<file path="src/rtl/mem_test_pkg.sv">
// Shared types and default sizes for the memory-test request path.
// Latency: none (types and constants only).
// Backpressure: none (types and constants only).
package mem_test_pkg;

  localparam int unsigned DEF_ADDR_WIDTH     = 64;
  localparam int unsigned DEF_WORD_WIDTH     = 64;
  localparam int unsigned DEF_ADDR_SHIFT     = 3;
  localparam int unsigned DEF_TIMEOUT_CYCLES = 1024;

  // Responder transaction state; exactly one request is in flight at a time.
  typedef enum logic [2:0] {
    IDLE    = 3'd0,
    WRITE   = 3'd1,
    READ    = 3'd2,
    WAIT_RD = 3'd3,
    RESP    = 3'd4
  } resp_state_t;

endpackage

</file>
<file path="src/rtl/mem_req_responder.sv">
// Executes one read/write request at a time as an Avalon-MM master transaction and pulses confirm.
// Latency: 3 cycles minimum from req_valid to confirm, plus waitrequest stalls and read-data wait cycles.
// Backpressure: strobes held while avm_waitrequest is high; req_valid ignored while busy (no queueing).
// Optional read-response watchdog is built when RESP_TIMEOUT_EN is defined.
module mem_req_responder
  import mem_test_pkg::*;
#(
  parameter int unsigned ADDR_WIDTH     = DEF_ADDR_WIDTH,
  parameter int unsigned WORD_WIDTH     = DEF_WORD_WIDTH,
  parameter int unsigned ADDR_SHIFT     = DEF_ADDR_SHIFT,
  parameter int unsigned TIMEOUT_CYCLES = DEF_TIMEOUT_CYCLES
) (
  input  logic                  clk,
  input  logic                  reset,
  input  logic                  req_valid,
  input  logic                  req_write,
  input  logic [ADDR_WIDTH-1:0] req_address,
  input  logic [WORD_WIDTH-1:0] req_word,
  output logic                  confirm,
  output logic [WORD_WIDTH-1:0] pattern_rb,
  output logic                  busy,
  output logic [31:0]           txn_count,
  output logic                  timeout_err,
  output logic [ADDR_WIDTH-1:0] avm_address,
  output logic                  avm_read,
  output logic                  avm_write,
  output logic [WORD_WIDTH-1:0] avm_writedata,
  input  logic                  avm_waitrequest,
  input  logic [WORD_WIDTH-1:0] avm_readdata,
  input  logic                  avm_readdatavalid
);

  // Reject word widths that are not whole bytes and watchdog limits too short to count.
  if ((WORD_WIDTH % 8) != 0 || TIMEOUT_CYCLES < 2) begin : g_bad_params
    $error("mem_req_responder: WORD_WIDTH must be a multiple of 8 and TIMEOUT_CYCLES >= 2");
  end

  resp_state_t state, state_nxt;
  logic        accept;      // request sampled this cycle
  logic        rd_capture;  // read data lands in pattern_rb this cycle
  logic        rd_timeout;  // watchdog gives up on the outstanding read this cycle

  assign accept = (state == IDLE) && req_valid;

`ifdef RESP_TIMEOUT_EN
  logic [31:0] wait_cnt;

  // Watchdog: zero outside WAIT_RD so it starts from 0 on every entry, counts each WAIT_RD cycle.
  always_ff @(posedge clk) begin
    if (reset || state != WAIT_RD) begin
      wait_cnt <= '0;
    end else begin
      wait_cnt <= wait_cnt + 32'd1;
    end
  end

  // Real data in the final watchdog cycle still wins over the timeout.
  assign rd_timeout = (state == WAIT_RD) && !avm_readdatavalid &&
                      (wait_cnt == 32'(TIMEOUT_CYCLES - 1));

  // Sticky error flag, cleared only by reset.
  always_ff @(posedge clk) begin
    if (reset) begin
      timeout_err <= 1'b0;
    end else if (rd_timeout) begin
      timeout_err <= 1'b1;
    end
  end
`else
  assign rd_timeout  = 1'b0;
  assign timeout_err = 1'b0;
`endif

  // State register; reset abandons any transaction in flight.
  always_ff @(posedge clk) begin
    if (reset) begin
      state <= IDLE;
    end else begin
      state <= state_nxt;
    end
  end

  // Next-state and strobe decode; readdatavalid only matters in READ and WAIT_RD.
  always_comb begin
    state_nxt  = state;
    avm_read   = 1'b0;
    avm_write  = 1'b0;
    confirm    = 1'b0;
    rd_capture = 1'b0;
    busy       = (state != IDLE);
    case (state)
      IDLE: begin
        if (req_valid) begin
          state_nxt = req_write ? WRITE : READ;
        end
      end
      WRITE: begin
        avm_write = 1'b1;
        if (!avm_waitrequest) begin
          state_nxt = RESP;
        end
      end
      READ: begin
        avm_read = 1'b1;
        if (!avm_waitrequest) begin
          if (avm_readdatavalid) begin
            rd_capture = 1'b1;
            state_nxt  = RESP;
          end else begin
            state_nxt = WAIT_RD;
          end
        end
      end
      WAIT_RD: begin
        if (avm_readdatavalid) begin
          rd_capture = 1'b1;
          state_nxt  = RESP;
        end else if (rd_timeout) begin
          state_nxt = RESP;
        end
      end
      RESP: begin
        confirm   = 1'b1;
        state_nxt = IDLE;
      end
      default: begin
        state_nxt = IDLE;
      end
    endcase
  end

  // Request capture, read-back data and completion counter.
  always_ff @(posedge clk) begin
    if (reset) begin
      avm_address   <= '0;
      avm_writedata <= '0;
      pattern_rb    <= '0;
      txn_count     <= '0;
    end else begin
      if (accept) begin
        avm_address   <= req_address << ADDR_SHIFT;
        avm_writedata <= req_word;
      end
      if (rd_capture) begin
        pattern_rb <= avm_readdata;
      end else if (rd_timeout) begin
        pattern_rb <= '0;
      end
      if (state == RESP) begin
        txn_count <= txn_count + 32'd1;
      end
    end
  end

endmodule

</file>
<file path="config.mk">
export PLATFORM = asap7
export DESIGN_NAME = mem_req_responder
export DESIGN_NICKNAME = d
export VERILOG_FILES = /design/src/rtl/mem_test_pkg.sv /design/src/rtl/mem_req_responder.sv
export SDC_FILE = /design/constraint.sdc
export NUM_CORES = 1
export LEC_CHECK = 0
export BUFFER_PORTS_ARGS = -buffer_cell BUFx2_ASAP7_75t_R
export CAP_MARGIN = 20
export CORE_AREA = 1 1 21.8 15.8
export CORNER = WC
export DETAILED_ROUTE_END_ITERATION = 8
export DIE_AREA = 0 0 22.8 16.8
export MAX_ROUTING_LAYER = M5
export PLACE_DENSITY = 0.77
export SLEW_MARGIN = 10
export SYNTH_ARGS = -nofsm -noshare
export SYNTH_HDL_FRONTEND = slang
export SYNTH_SLANG_ARGS = --single-unit
</file>
<file path="constraint.sdc">
# times in ps, capacitances in fF
create_clock -name clk -period 550 [get_ports clk]
set_input_delay 110 -clock clk [delete_from_list [all_inputs] [get_ports clk]]
set_output_delay 110 -clock clk [all_outputs]
set_load 1 [all_outputs]
</file>
==> metrics.md, run 1 <==
| Metric | Value |
|---|---|
| Status | complete, no violations |
| Slowest CP cell | DFFHQNx1 |
| Reg2Reg Capture Point | pattern_rb[53] |
| Top-count cell post-synth | BUFx2 |
| Internal reg-to-reg setup slack | 63 ps |
| LEAKAGE | 2332 nW |
| Area growth syn-to-layout | 15.89% |
| Final hold vios | 0 |
| Worst-margin pin slew | 249.8 ps |
| Top cells by area, synth | DFFHQNx1 44%, OA211x2 15%, BUFx2 13%, AO21x1 7.5%, INVx1 6.7% |
| Root buffer cell | BUFx4 |
| Gr usage total | 0.1404 |
| # setup viols final | 0 |
| Worst hold start | req_write |
| Die X | 22.80 um |
| Max VDD drop | 3446 uV |
| Row count | 54 |
| Pin count of the biggest net entering global routing | 85 |
| Critical R2R Launch | state[2] |
| Core ar. | 302.3 um^2 |
| Relative slew margins | 0.2192 |
| Final antenna-violating net count | 0 |
| RSZ-0062 raised after global routing | false |
| Total power | 1.412 mW |
| CP endpoint kind | output port |
| WP data required | 440 ps |
| Top-area cell type share of the netlist area | 0.4356 |
| Clk_skew | 12.37 ps |
| Hold Path End | state[0] |
| Worst-path fanout max | 45 |
| Die height | 16.80 um |
| Remaining DRCs | 0 |
| Ys Warns | 1 |
| Critical Path AT | 416 ps |
| Max Cap Viol | 0 |
| Placed cells | 1525 |
| Layout cell share with drive strength beyond 1 | 0.5051 |
| Skew-Pair Late Insertion Delay | 143 ps |
| Post-synth top area cell | DFFHQNx1 |
| Slew Limit Fails | 0 |
| Worst hold stages | 3 |
| First-pass GRT wire length | 5.407 mm |
| Total CTS buffers | 27 |
| Crit path cell chain | AND3x1 -> BUFx10 -> INVx1 -> BUFx2 |
| Via-per-instance ratio | 7.063 |
| Nets | 1661 |
| H-tree levels | 1 |
| CP max stage delay | 100 ps |
| Synth top cells by count | 266 x BUFx2, 228 x INVx1, 224 x DFFHQNx1, 190 x OA211x2, 128 x AO21x1 |
| Hold/Removal Path Class | in -> reg |
| Tmin final | 526.4 ps |
| Final RePlAce weighted congestion | 0.6322 |
| Delay-heaviest family, CP | buffers and inverters |
| Netlist Area Pre-Place | 150.0 um^2 |
| CTS clk-pin slew, worst paths | 24 ps |
| Asr flop ratio synth | 0 |
| WS Path Type | reg -> out |
| Mean post-synth cell area | 0.1201 um^2 |
| WL/cell | 2.239 um |
| Final period utilization | 0.9571 |
| GR Overflow Total | 0 |
| Via Count | 11.21k |
| Cells after Synth | 1249 |
| Maximum clock path buffer count | 3 |
| First-pass DRT Iterations | 4 |
| Startpoint Class | flop |
| Worst Path Buf+Inv | 3 |
| Pwr/cell area | 8126 nW/um^2 |
| Final cell count without fillers | 1587 |
| I/O pin cnt | 427 |
| Yosys cell types | 31 |
| DR iter-0 viols | 282 |
| Number of port buffers | 419 |
| CTS tree | done |
| Maximum clock frequency | 1900 MHz |
| Final wirelength | 3.554 mm |
| Sequential area share after synthesis | 0.4356 |
| Die area | 383.0 um^2 |
| Fin Setup TNS | 0 ps |
| CTS Sinks | 224 |
| FF-to-FF path depth | 8 |
| ANT cells | 0 |
| Vias in the first global route | 10.30k |
| Top_reg_cell synth | DFFHQNx1 |
| Synth Register Bits | 224 |
| Post-DP HPWL | 2.620 mm |
| Initial Utilization | 0.4960 |
==> cell families after synthesis <==
| family | share of synthesized area |
|---|---|
| compound gates | 0.2352 |
| xor+xnor | 0.02090 |
| buf+inv | 0.2034 |
| flops | 0.4356 |
| other cells | 0.0002917 |
| simple gates | 0.1046 |
==> flip-flops by register name (all words and copies together), names as in the netlist <==
name,count
avm_writedata,64
pattern_rb,64
avm_address,61
txn_count,32
state,3
==> how the worst max path moves through the flow <==
stage / end / cells after the start / from / slack (ps)
finish: busy / 4 / state[1] / 24
detailed placement: txn_count[12] / 5 / txn_count[2] / 81
global placement: txn_count[12] / 5 / state[0] / 85
CTS: busy / 4 / state[1] / 4
floorplan: busy / 5 / state[0] / 109
global route: busy / 4 / state[1] / 0.03
==> per-layer routing <==
layer	track usage	up-vias	wire length (um)
M1	-	4299	-
M2	0.2459	5736	1300
M3	0.1811	900	1418
M4	0.06367	274	547
M5	0.04608	0	287
M6	-	0	0
M7	-	-	0
==> cells in the final DEF, fill, tap and decap left out, types with 2 or more instances in the layout <==
cell type  netlist  final
DFFHQNx1       224    224
AOI21x1          2      2
AND2x4           5      5
OAI21x1         10     10
OR4x2            6      6
AND2x2          16     16
BUFx4            0      4
OR4x1            9      9
XNOR2x2         13     13
AND3x1          14     14
BUFx4f           2      5
BUFx6f           2      8
OR3x2            2      2
BUFx8            0     24
NAND2x1         70     70
OA211x2        190    190
BUFx2          266    450
AOI221x1         2      2
AO21x1         128    127
OR5x1            9      9
OR3x1           25     25
BUFx3            7      2
BUFx5            0      4
OR2x2            5      5
XNOR2x1          6      6
BUFx10           0      5
INVx1          228    227
TIELOx1          1      4
==> stage by stage <==
stage / setup slack [ps] / hold WS (ps) / util / area, um^2
after global placement: 85.23 / 103.3 / 0.5487 / 165.9
final: 23.61 / 12.13 / 0.5748 / 173.8
after detailed placement: 81.48 / 104.3 / 0.5487 / 165.9
after floorplan: 109.3 / 99.40 / - / 150.1
after CTS: 4.132 / 5.489 / 0.5715 / 172.8
after global routing: 0.03444 / -0.03171 / 0.5748 / 173.8
==> what timing repair did <==
action / CTS / global route
endpoints found under the hold margin: 2 / 13
gates resized for setup: 0 / 2
hold buffers: 1 / 13
setup endpoints to repair: 1 / 1
setup buffers: 3 / 0
==> area by class of cell <==
class	instances	area, um^2
clock buffers	43	6.415
clock inverters	2	0.1895
fillers	1534	128.6
inverters	228	10.02
multi-input cells	519	54.11
flip-flops and latches	224	65.32
well taps	108	3.149
tie cells	4	0.1750
repair buffers	459	34.41
==> worst register-to-register path, stage by stage, from the launching register on <==
cell	delay (ps)
DFFHQNx1	81
BUFx2	36
BUFx2	37
INVx1	24
OR3x1	45
AO21x2	46
BUFx6f	65
NAND2x1	80
OA211x2	46
==> power breakdown <==
part	switching (mW)	leakage, nW	internal [mW]
Combinational	0.254	1610	0.289
Sequential	0.0300	602	0.535
Clock	0.132	120	0.171
Total	0.415	2330	0.994
(Power assumes the default switching activity.)
==> run 2, diff against run 1 <==
--- a/config.mk
+++ b/config.mk
@@ -5,14 +5,16 @@
 export SDC_FILE = /design/constraint.sdc
 export NUM_CORES = 1
 export LEC_CHECK = 0
+export ABC_AREA = 1
 export BUFFER_PORTS_ARGS = -buffer_cell BUFx2_ASAP7_75t_R
 export CAP_MARGIN = 20
-export CORE_AREA = 1 1 21.8 15.8
+export CORE_AREA = 1 1 24.6 17.8
 export CORNER = WC
 export DETAILED_ROUTE_END_ITERATION = 8
-export DIE_AREA = 0 0 22.8 16.8
+export DIE_AREA = 0 0 25.6 18.8
+export GPL_ROUTABILITY_DRIVEN = 0
 export MAX_ROUTING_LAYER = M5
-export PLACE_DENSITY = 0.77
+export PLACE_DENSITY = 0.63
 export SLEW_MARGIN = 10
 export SYNTH_ARGS = -nofsm -noshare
 export SYNTH_HDL_FRONTEND = slang
==> metrics.md, run 2 <==
| Metric | Value |
|---|---|
| Synth Register Bits | 224 (unchanged) |
| Die height | 18.80 um (+12%) |
| Core ar. | 387.8 um^2 (+28%) |
| Number of port buffers | 419 (unchanged) |
| Crit path cell chain | INVx1 -> AND3x1 -> BUFx2 |
| Pwr/cell area | 7482 nW/um^2 (-7.9%) |
| Via Count | 10.77k (-3.9%) |
| Skew-Pair Late Insertion Delay | 117 ps (-26 ps) |
| Ys Warns | 1 (unchanged) |
| Most common cell after layout, fill and taps aside | BUFx2 |
| Critical R2R Launch | state[0] |
| Tmin final | 497.9 ps (-28.46 ps) |
| FILL cells | 1978 (+29%) |
| Initial Utilization | 0.3978 (-0.09823) |
| Gr usage total | 0.1106 (-0.02975) |
| Maximum clock path buffer count | 3 (unchanged) |
| Final period utilization | 0.9053 (-0.05175) |
| Final hold vios | 0 (unchanged) |
| PostCTS Resize Cnt | 0 (unchanged) |
| M4 wire length | 458 um (-16%) |
| Cells after Synth | 1271 (+1.8%) |
| Relative slew margins | 0.2617 (+0.04246) |
| Largest regs | avm_writedata x64, pattern_rb x64, avm_address x61 |
| Fin Setup TNS | 0 ps (unchanged) |
| CTS clk-pin slew, worst paths | 24 ps (about the same) |
| FF-to-FF path depth | 7 (-1) |
| First-pass GRT wire length | 5.301 mm (-2.0%) |
| Sequential area share after synthesis | 0.4235 (-0.01211) |
| Worst-path fanout max | 6 (-87%) |
| Top cells by area, synth | DFFHQNx1 42%, NAND2x1 9.8%, OA211x2 9.6%, OA21x2 8.9%, INVx1 6.7% |
| Post-DP HPWL | 2.677 mm (+2.2%) |
| CTS tree | done |
| Yosys cell types | 27 (-13%) |
| Layout cell share with drive strength beyond 1 | 0.4902 (-0.01485) |
| Clk_skew | 10.79 ps (-1.581 ps) |
| Area growth syn-to-layout | 16.25% |
| Max Cap Viol | 0 (unchanged) |
| Mean post-synth cell area | 0.1214 um^2 (+1.1%) |
| Worst hold stages | 2 (-1) |
| Max layer used | M5 |
| Max VDD drop | 2883 uV (-16%) |
| GR Overflow Total | 0 (unchanged) |
| Asr flop ratio synth | 0 (unchanged) |
| Commonest non-fill, non-tap cells in the layout | 424 x BUFx2, 236 x INVx1, 224 x DFFHQNx1 |
| Routed length on M3 | 1.376 mm (-3.0%) |
| LEAKAGE | 2291 nW (-1.7%) |
| Final wirelength | 3.527 mm (-0.76%) |
| ANT cells | 0 (unchanged) |
| CP endpoint kind | output port |
| Final Core Density | 0.4624 (-0.1124) |
| Startpoint Class | flop |
| Slew Limit Fails | 0 (unchanged) |
| H-tree levels | 1 (unchanged) |
| Netlist Area Pre-Place | 154.2 um^2 (+2.9%) |
| Internal reg-to-reg setup slack | 68 ps (+5 ps) |
| Reg2Reg Capture Point | pattern_rb[45] |
| Critical Path AT | 388 ps (-28 ps) |
| CP max stage delay | 113 ps (+13 ps) |
| WL/cell | 2.130 um (-4.9%) |
| WS Path Type | reg -> out |
| Row count | 61 (+13%) |
| Final antenna-violating net count | 0 (unchanged) |
| I/O pin cnt | 427 (unchanged) |
| Pin count of the biggest net entering global routing | 65 (-24%) |
| Nets | 1726 (+3.9%) |
| Slowest CP cell | DFFHQNx1 |
| Vias in the first global route | 10.11k (-1.9%) |
| # setup viols final | 0 (unchanged) |
| Top_reg_cell synth | DFFHQNx1 |
| Hold Path End | avm_address[30] |
| CTS Sinks | 224 (unchanged) |
| Worst hold start | req_address[27] |
| Die area | 481.3 um^2 (+26%) |
| WP data required | 440 ps (about the same) |
| First-pass DRT Iterations | 4 (unchanged) |
| Via-per-instance ratio | 6.504 (-7.9%) |
| M2 WL | 1.394 mm (+7.2%) |
| Post-synth top area cell | DFFHQNx1 |
| Top-count cell post-synth | INVx1 |
| Worst-margin pin slew | 236.3 ps (-13.59 ps) |
| Die X | 25.60 um (+12%) |
| Root buffer cell | BUFx8 |
| Total CTS buffers | 14 (-48%) |
| Hold Buf Count CTS | 0 (-1) |
| Remaining DRCs | 0 (unchanged) |
| DR iter-0 viols | 240 (-15%) |
| Maximum clock frequency | 2008 MHz (+5.7%) |
| Synth top cells by count | 237 x INVx1, 224 x DFFHQNx1, 172 x NAND2x1, 134 x OA21x2, 127 x OA211x2 |
| Top-area cell type share of the netlist area | 0.4235 (-0.01211) |
| Post-CTS Setup Inserts | 0 (-3) |
| Hold/Removal Path Class | in -> reg |
| RSZ-0062 raised after global routing | false |
| Status | complete, no violations |
## run 2: cell types whose count changed in the layout (fill, tap and decap cells not counted), sizes merged, moves of 15 or more
| cell | delta |
|---|---|
| OA21 | +133 |
| BUF | -47 |
| OA211 | -63 |
| XNOR2 | -19 |
| OR3 | -24 |
| NAND2 | +103 |
| NOR2 | +72 |
| OR4 | -15 |
| AO21 | -122 |
## run 2: metal layers
| layer | global-route usage | vias to the layer above |
|---|---|---|
| M1 | - | 4362 |
| M2 | 0.1957 | 5379 |
| M3 | 0.1456 | 743 |
| M4 | 0.04375 | 287 |
| M5 | 0.03689 | 0 |
| M6 | - | 0 |
| M7 | - | - |
## run 2: cell families (layout without fill, tap and decap cells)
family | Yosys count | after routing | synth area share
buffers and inverters | 438 | 698 | 0.1755
AND/OR/NAND/NOR | 312 | 312 | 0.1907
AO/OA/AOI/OAI | 296 | 296 | 0.2100
flip-flops | 224 | 224 | 0.4235
other | 1 | 4 | 0.0002836
## run 2: final cells by class
class / instances / area [um^2] / area share
repair buffers: 436 / 32.51 / 0.1813
clock inverters: 3 / 0.3208 / 0.001789
well taps: 122 / 3.558 / 0.01984
inverters: 240 / 10.60 / 0.05912
multi-input cells: 608 / 61.80 / 0.3447
flip-flops and latches: 224 / 65.32 / 0.3643
tie cells: 4 / 0.1750 / 0.0009758
clock buffers: 19 / 5.016 / 0.02797
## run 2: how the worst max path moves through the flow
stage                   from        endpoint  slack (ps)  cells past startpoint
global route        state[0]       avm_write          32                      3
CTS                 state[0]       avm_write          44                      3
detailed placement  state[0]  pattern_rb[36]          69                      5
floorplan           state[0]   pattern_rb[0]         147                      6
finish              state[0]       avm_write          52                      3
global placement    state[0]   pattern_rb[0]          69                      5
## run 2: power by group
| group | internal, mW | switching, mW | total (mW) |
|---|---|---|---|
| logic | 0.238 | 0.214 | 0.454 |
| registers | 0.546 | 0.0549 | 0.601 |
| clock network | 0.151 | 0.135 | 0.286 |
| total | 0.935 | 0.404 | 1.34 |
## run 2: critical path, delay by kind of cell, from the launching register on
family | cells | cell delay [ps]
buf+inv | 2 | 99
flops | 1 | 113
simple gates | 1 | 59
## run 2: stage by stage
stage          instance area [um^2]  setup slack [ps]  hold WS, ps  instances  power, mW
2_1_floorplan                 154.4             147.0        89.34       1274      1.007
3_3_place_gp                  174.0             69.24        94.84       1634      1.070
3_5_place_dp                  174.0             69.33        94.64       1634      1.071
4_1_cts                       179.3             44.31        37.05       1656      1.352
5_1_grt                       179.3             31.87        32.68       1656      1.392
6_report                      179.3             52.07        41.78       1656      1.341
==> run 3, diff against run 2 <==
==> constraint.sdc (replaced) <==
# times in ps, capacitances in fF
create_clock -name clk -period 630 [get_ports clk]
set_input_delay 126 -clock clk [delete_from_list [all_inputs] [get_ports clk]]
set_output_delay 126 -clock clk [all_outputs]
set_load 1 [all_outputs]
==> metrics.md, run 3 (same netlist as run 2, synthesis figures left out) <==
| Metric | Value |
|---|---|
| Status | complete, no violations |
| Delay-heaviest family, CP | flip-flops |
| Placed cell areas | 173.7 um^2 (-0.18%) |
| M2 WL | 1.391 mm (-0.22%) |
| Max VDD drop | 2818 uV (-2.2%) |
| M4 wire length | 438 um (-4.4%) |
| Final antenna-violating net count | 0 (unchanged) |
| LEAKAGE | 2283 nW (-0.36%) |
| CTS tree | done |
| First-pass DRT Iterations | 3 (-1) |
| Final period utilization | 0.8160 |
| Register area | 65.32 um^2 (unchanged) |
| Die X | 25.60 um (unchanged) |
| Most common cell after layout, fill and taps aside | BUFx2 |
| Nets | 1725 (-0.058%) |
| CP endpoint kind | output port |
| Final hold vios | 0 (unchanged) |
| Total CTS buffers | 14 (unchanged) |
| GR Overflow Total | 0 (unchanged) |
| Worst-path fanout max | 6 (unchanged) |
| Via Count | 10.65k (-1.1%) |
| Hold/Removal Path Class | in -> reg |
| Row count | 61 (unchanged) |
| Startpoint Class | flop |
| Area of the multi-input gates | 61.80 um^2 (unchanged) |
| Core ar. | 387.8 um^2 (unchanged) |
| Critical Path AT | 388 ps (about the same) |
| WL/cell | 2.113 um (-0.80%) |
| Via-per-instance ratio | 6.426 (-1.2%) |
| WP data required | 504 ps (+64 ps) |
| Routed length on M3 | 1.337 mm (-2.8%) |
| Crit path cell chain | INVx1 -> AND3x1 -> BUFx2 |
| Tmin final | 514.1 ps |
| Die height | 18.80 um (unchanged) |
| DR iter-0 viols | 310 (+29%) |
| FILL cells | 2017 (+2.0%) |
| Final wirelength | 3.501 mm (-0.74%) |
| WS Path Type | reg -> out |
| # setup viols final | 0 (unchanged) |
| First-pass GRT wire length | 5.232 mm (-1.3%) |
| RSZ-0062 raised after global routing | false |
| Post-CTS Setup Inserts | 0 (unchanged) |
| Gr usage total | 0.1093 (-0.001360) |
| I/O pin cnt | 427 (unchanged) |
| Layout cell share with drive strength beyond 1 | 0.4906 (about the same) |
| Die area | 481.3 um^2 (unchanged) |
| Maximum clock path buffer count | 3 (unchanged) |
| Largest regs | avm_writedata x64, pattern_rb x64, avm_address x61 |
| Worst-margin pin slew | 246.3 ps (+9.999 ps) |
| Maximum clock frequency | 1945 MHz |
| Pwr/cell area | 6518 nW/um^2 (-13%) |
| Remaining DRCs | 0 (unchanged) |
| Number of port buffers | 419 (unchanged) |
| CP max stage delay | 113 ps (about the same) |
| Fin Setup TNS | 0 ps (unchanged) |
| Commonest non-fill, non-tap cells in the layout | 425 x BUFx2, 236 x INVx1, 224 x DFFHQNx1 |
| Hold Buf Count CTS | 0 (unchanged) |
| Worst Path Buf+Inv | 2 (unchanged) |
| Clk_skew | 8.903 ps (-1.886 ps) |
| Total power | 1.167 mW (-13%) |
| Skew-Pair Late Insertion Delay | 116 ps (about the same) |
| Pin count of the biggest net entering global routing | 65 (unchanged) |
| Max Cap Viol | 0 (unchanged) |
| Root buffer cell | BUFx8 |
| PostCTS Resize Cnt | 0 (unchanged) |
| CTS Sinks | 224 (unchanged) |
| Vias in the first global route | 10.07k (-0.44%) |
| Slew Limit Fails | 0 (unchanged) |
| Internal reg-to-reg setup slack | 139 ps (+71 ps) |
| Relative slew margins | 0.2304 (-0.03125) |
| Post-DP HPWL | 2.668 mm (-0.32%) |
| Initial Utilization | 0.3978 (unchanged) |
| H-tree levels | 1 (unchanged) |
| Area growth syn-to-layout | 16.08% |
| CTS clk-pin slew, worst paths | 25 ps (about the same) |
| Design area | 179.0 um^2 (-0.15%) |
| Slowest CP cell | DFFHQNx1 |
| ANT cells | 0 (unchanged) |
-- run 3: path summary, 6_finish.rpt --
| kind | from | cells past startpoint | end |
|---|---|---|---|
| min | req_word[59] | 2 | avm_writedata[59] |
| max reg2reg | state[1] | 8 | pattern_rb[52] |
| max | state[0] | 3 | avm_write |
| min reg2reg | txn_count[6] | 1 | txn_count[6] |
-- run 3: layout make-up --
cell class	instances	share of cell area
timing repair buffer	435	0.1799
inverter	240	0.05920
multi-input combinational	608	0.3452
sequential	224	0.3648
clock buffer	23	0.02964
tie	4	0.0009772
clock inverter	1	0.0004072
tap	122	0.01987
-- run 3: report_power, final --
| part | total (mW) | internal (mW) | leakage, nW | switching [mW] |
|---|---|---|---|---|
| Combinational | 0.394 | 0.206 | 1570 | 0.186 |
| Clock | 0.247 | 0.134 | 111 | 0.113 |
| Sequential | 0.526 | 0.477 | 602 | 0.0486 |
| Total | 1.17 | 0.817 | 2280 | 0.348 |
-- run 3: metal layers --
metal | track usage | vias up | part of all wire
M2 | 0.1977 | 5335 | 0.40
M4 | 0.04043 | 292 | 0.13
M6 | - | 0 | 0
M5 | 0.04137 | 0 | 0.095
M3 | 0.1386 | 659 | 0.38
M1 | - | 4362 | -
M7 | - | - | 0
-- run 3: stage by stage --
stage / worst slack [ps] / hold slack [ps] / cells / utilization
6_report: 115.9 / 55.48 / 1657 / 0.4617
3_5_place_dp: 142.0 / 94.36 / 1633 / 0.4478
3_3_place_gp: 142.1 / 93.52 / 1633 / 0.4478
5_1_grt: 96.02 / 50.43 / 1657 / 0.4617
4_1_cts: 110.7 / 51.93 / 1657 / 0.4617
2_1_floorplan: 223.3 / 89.34 / 1274 / -
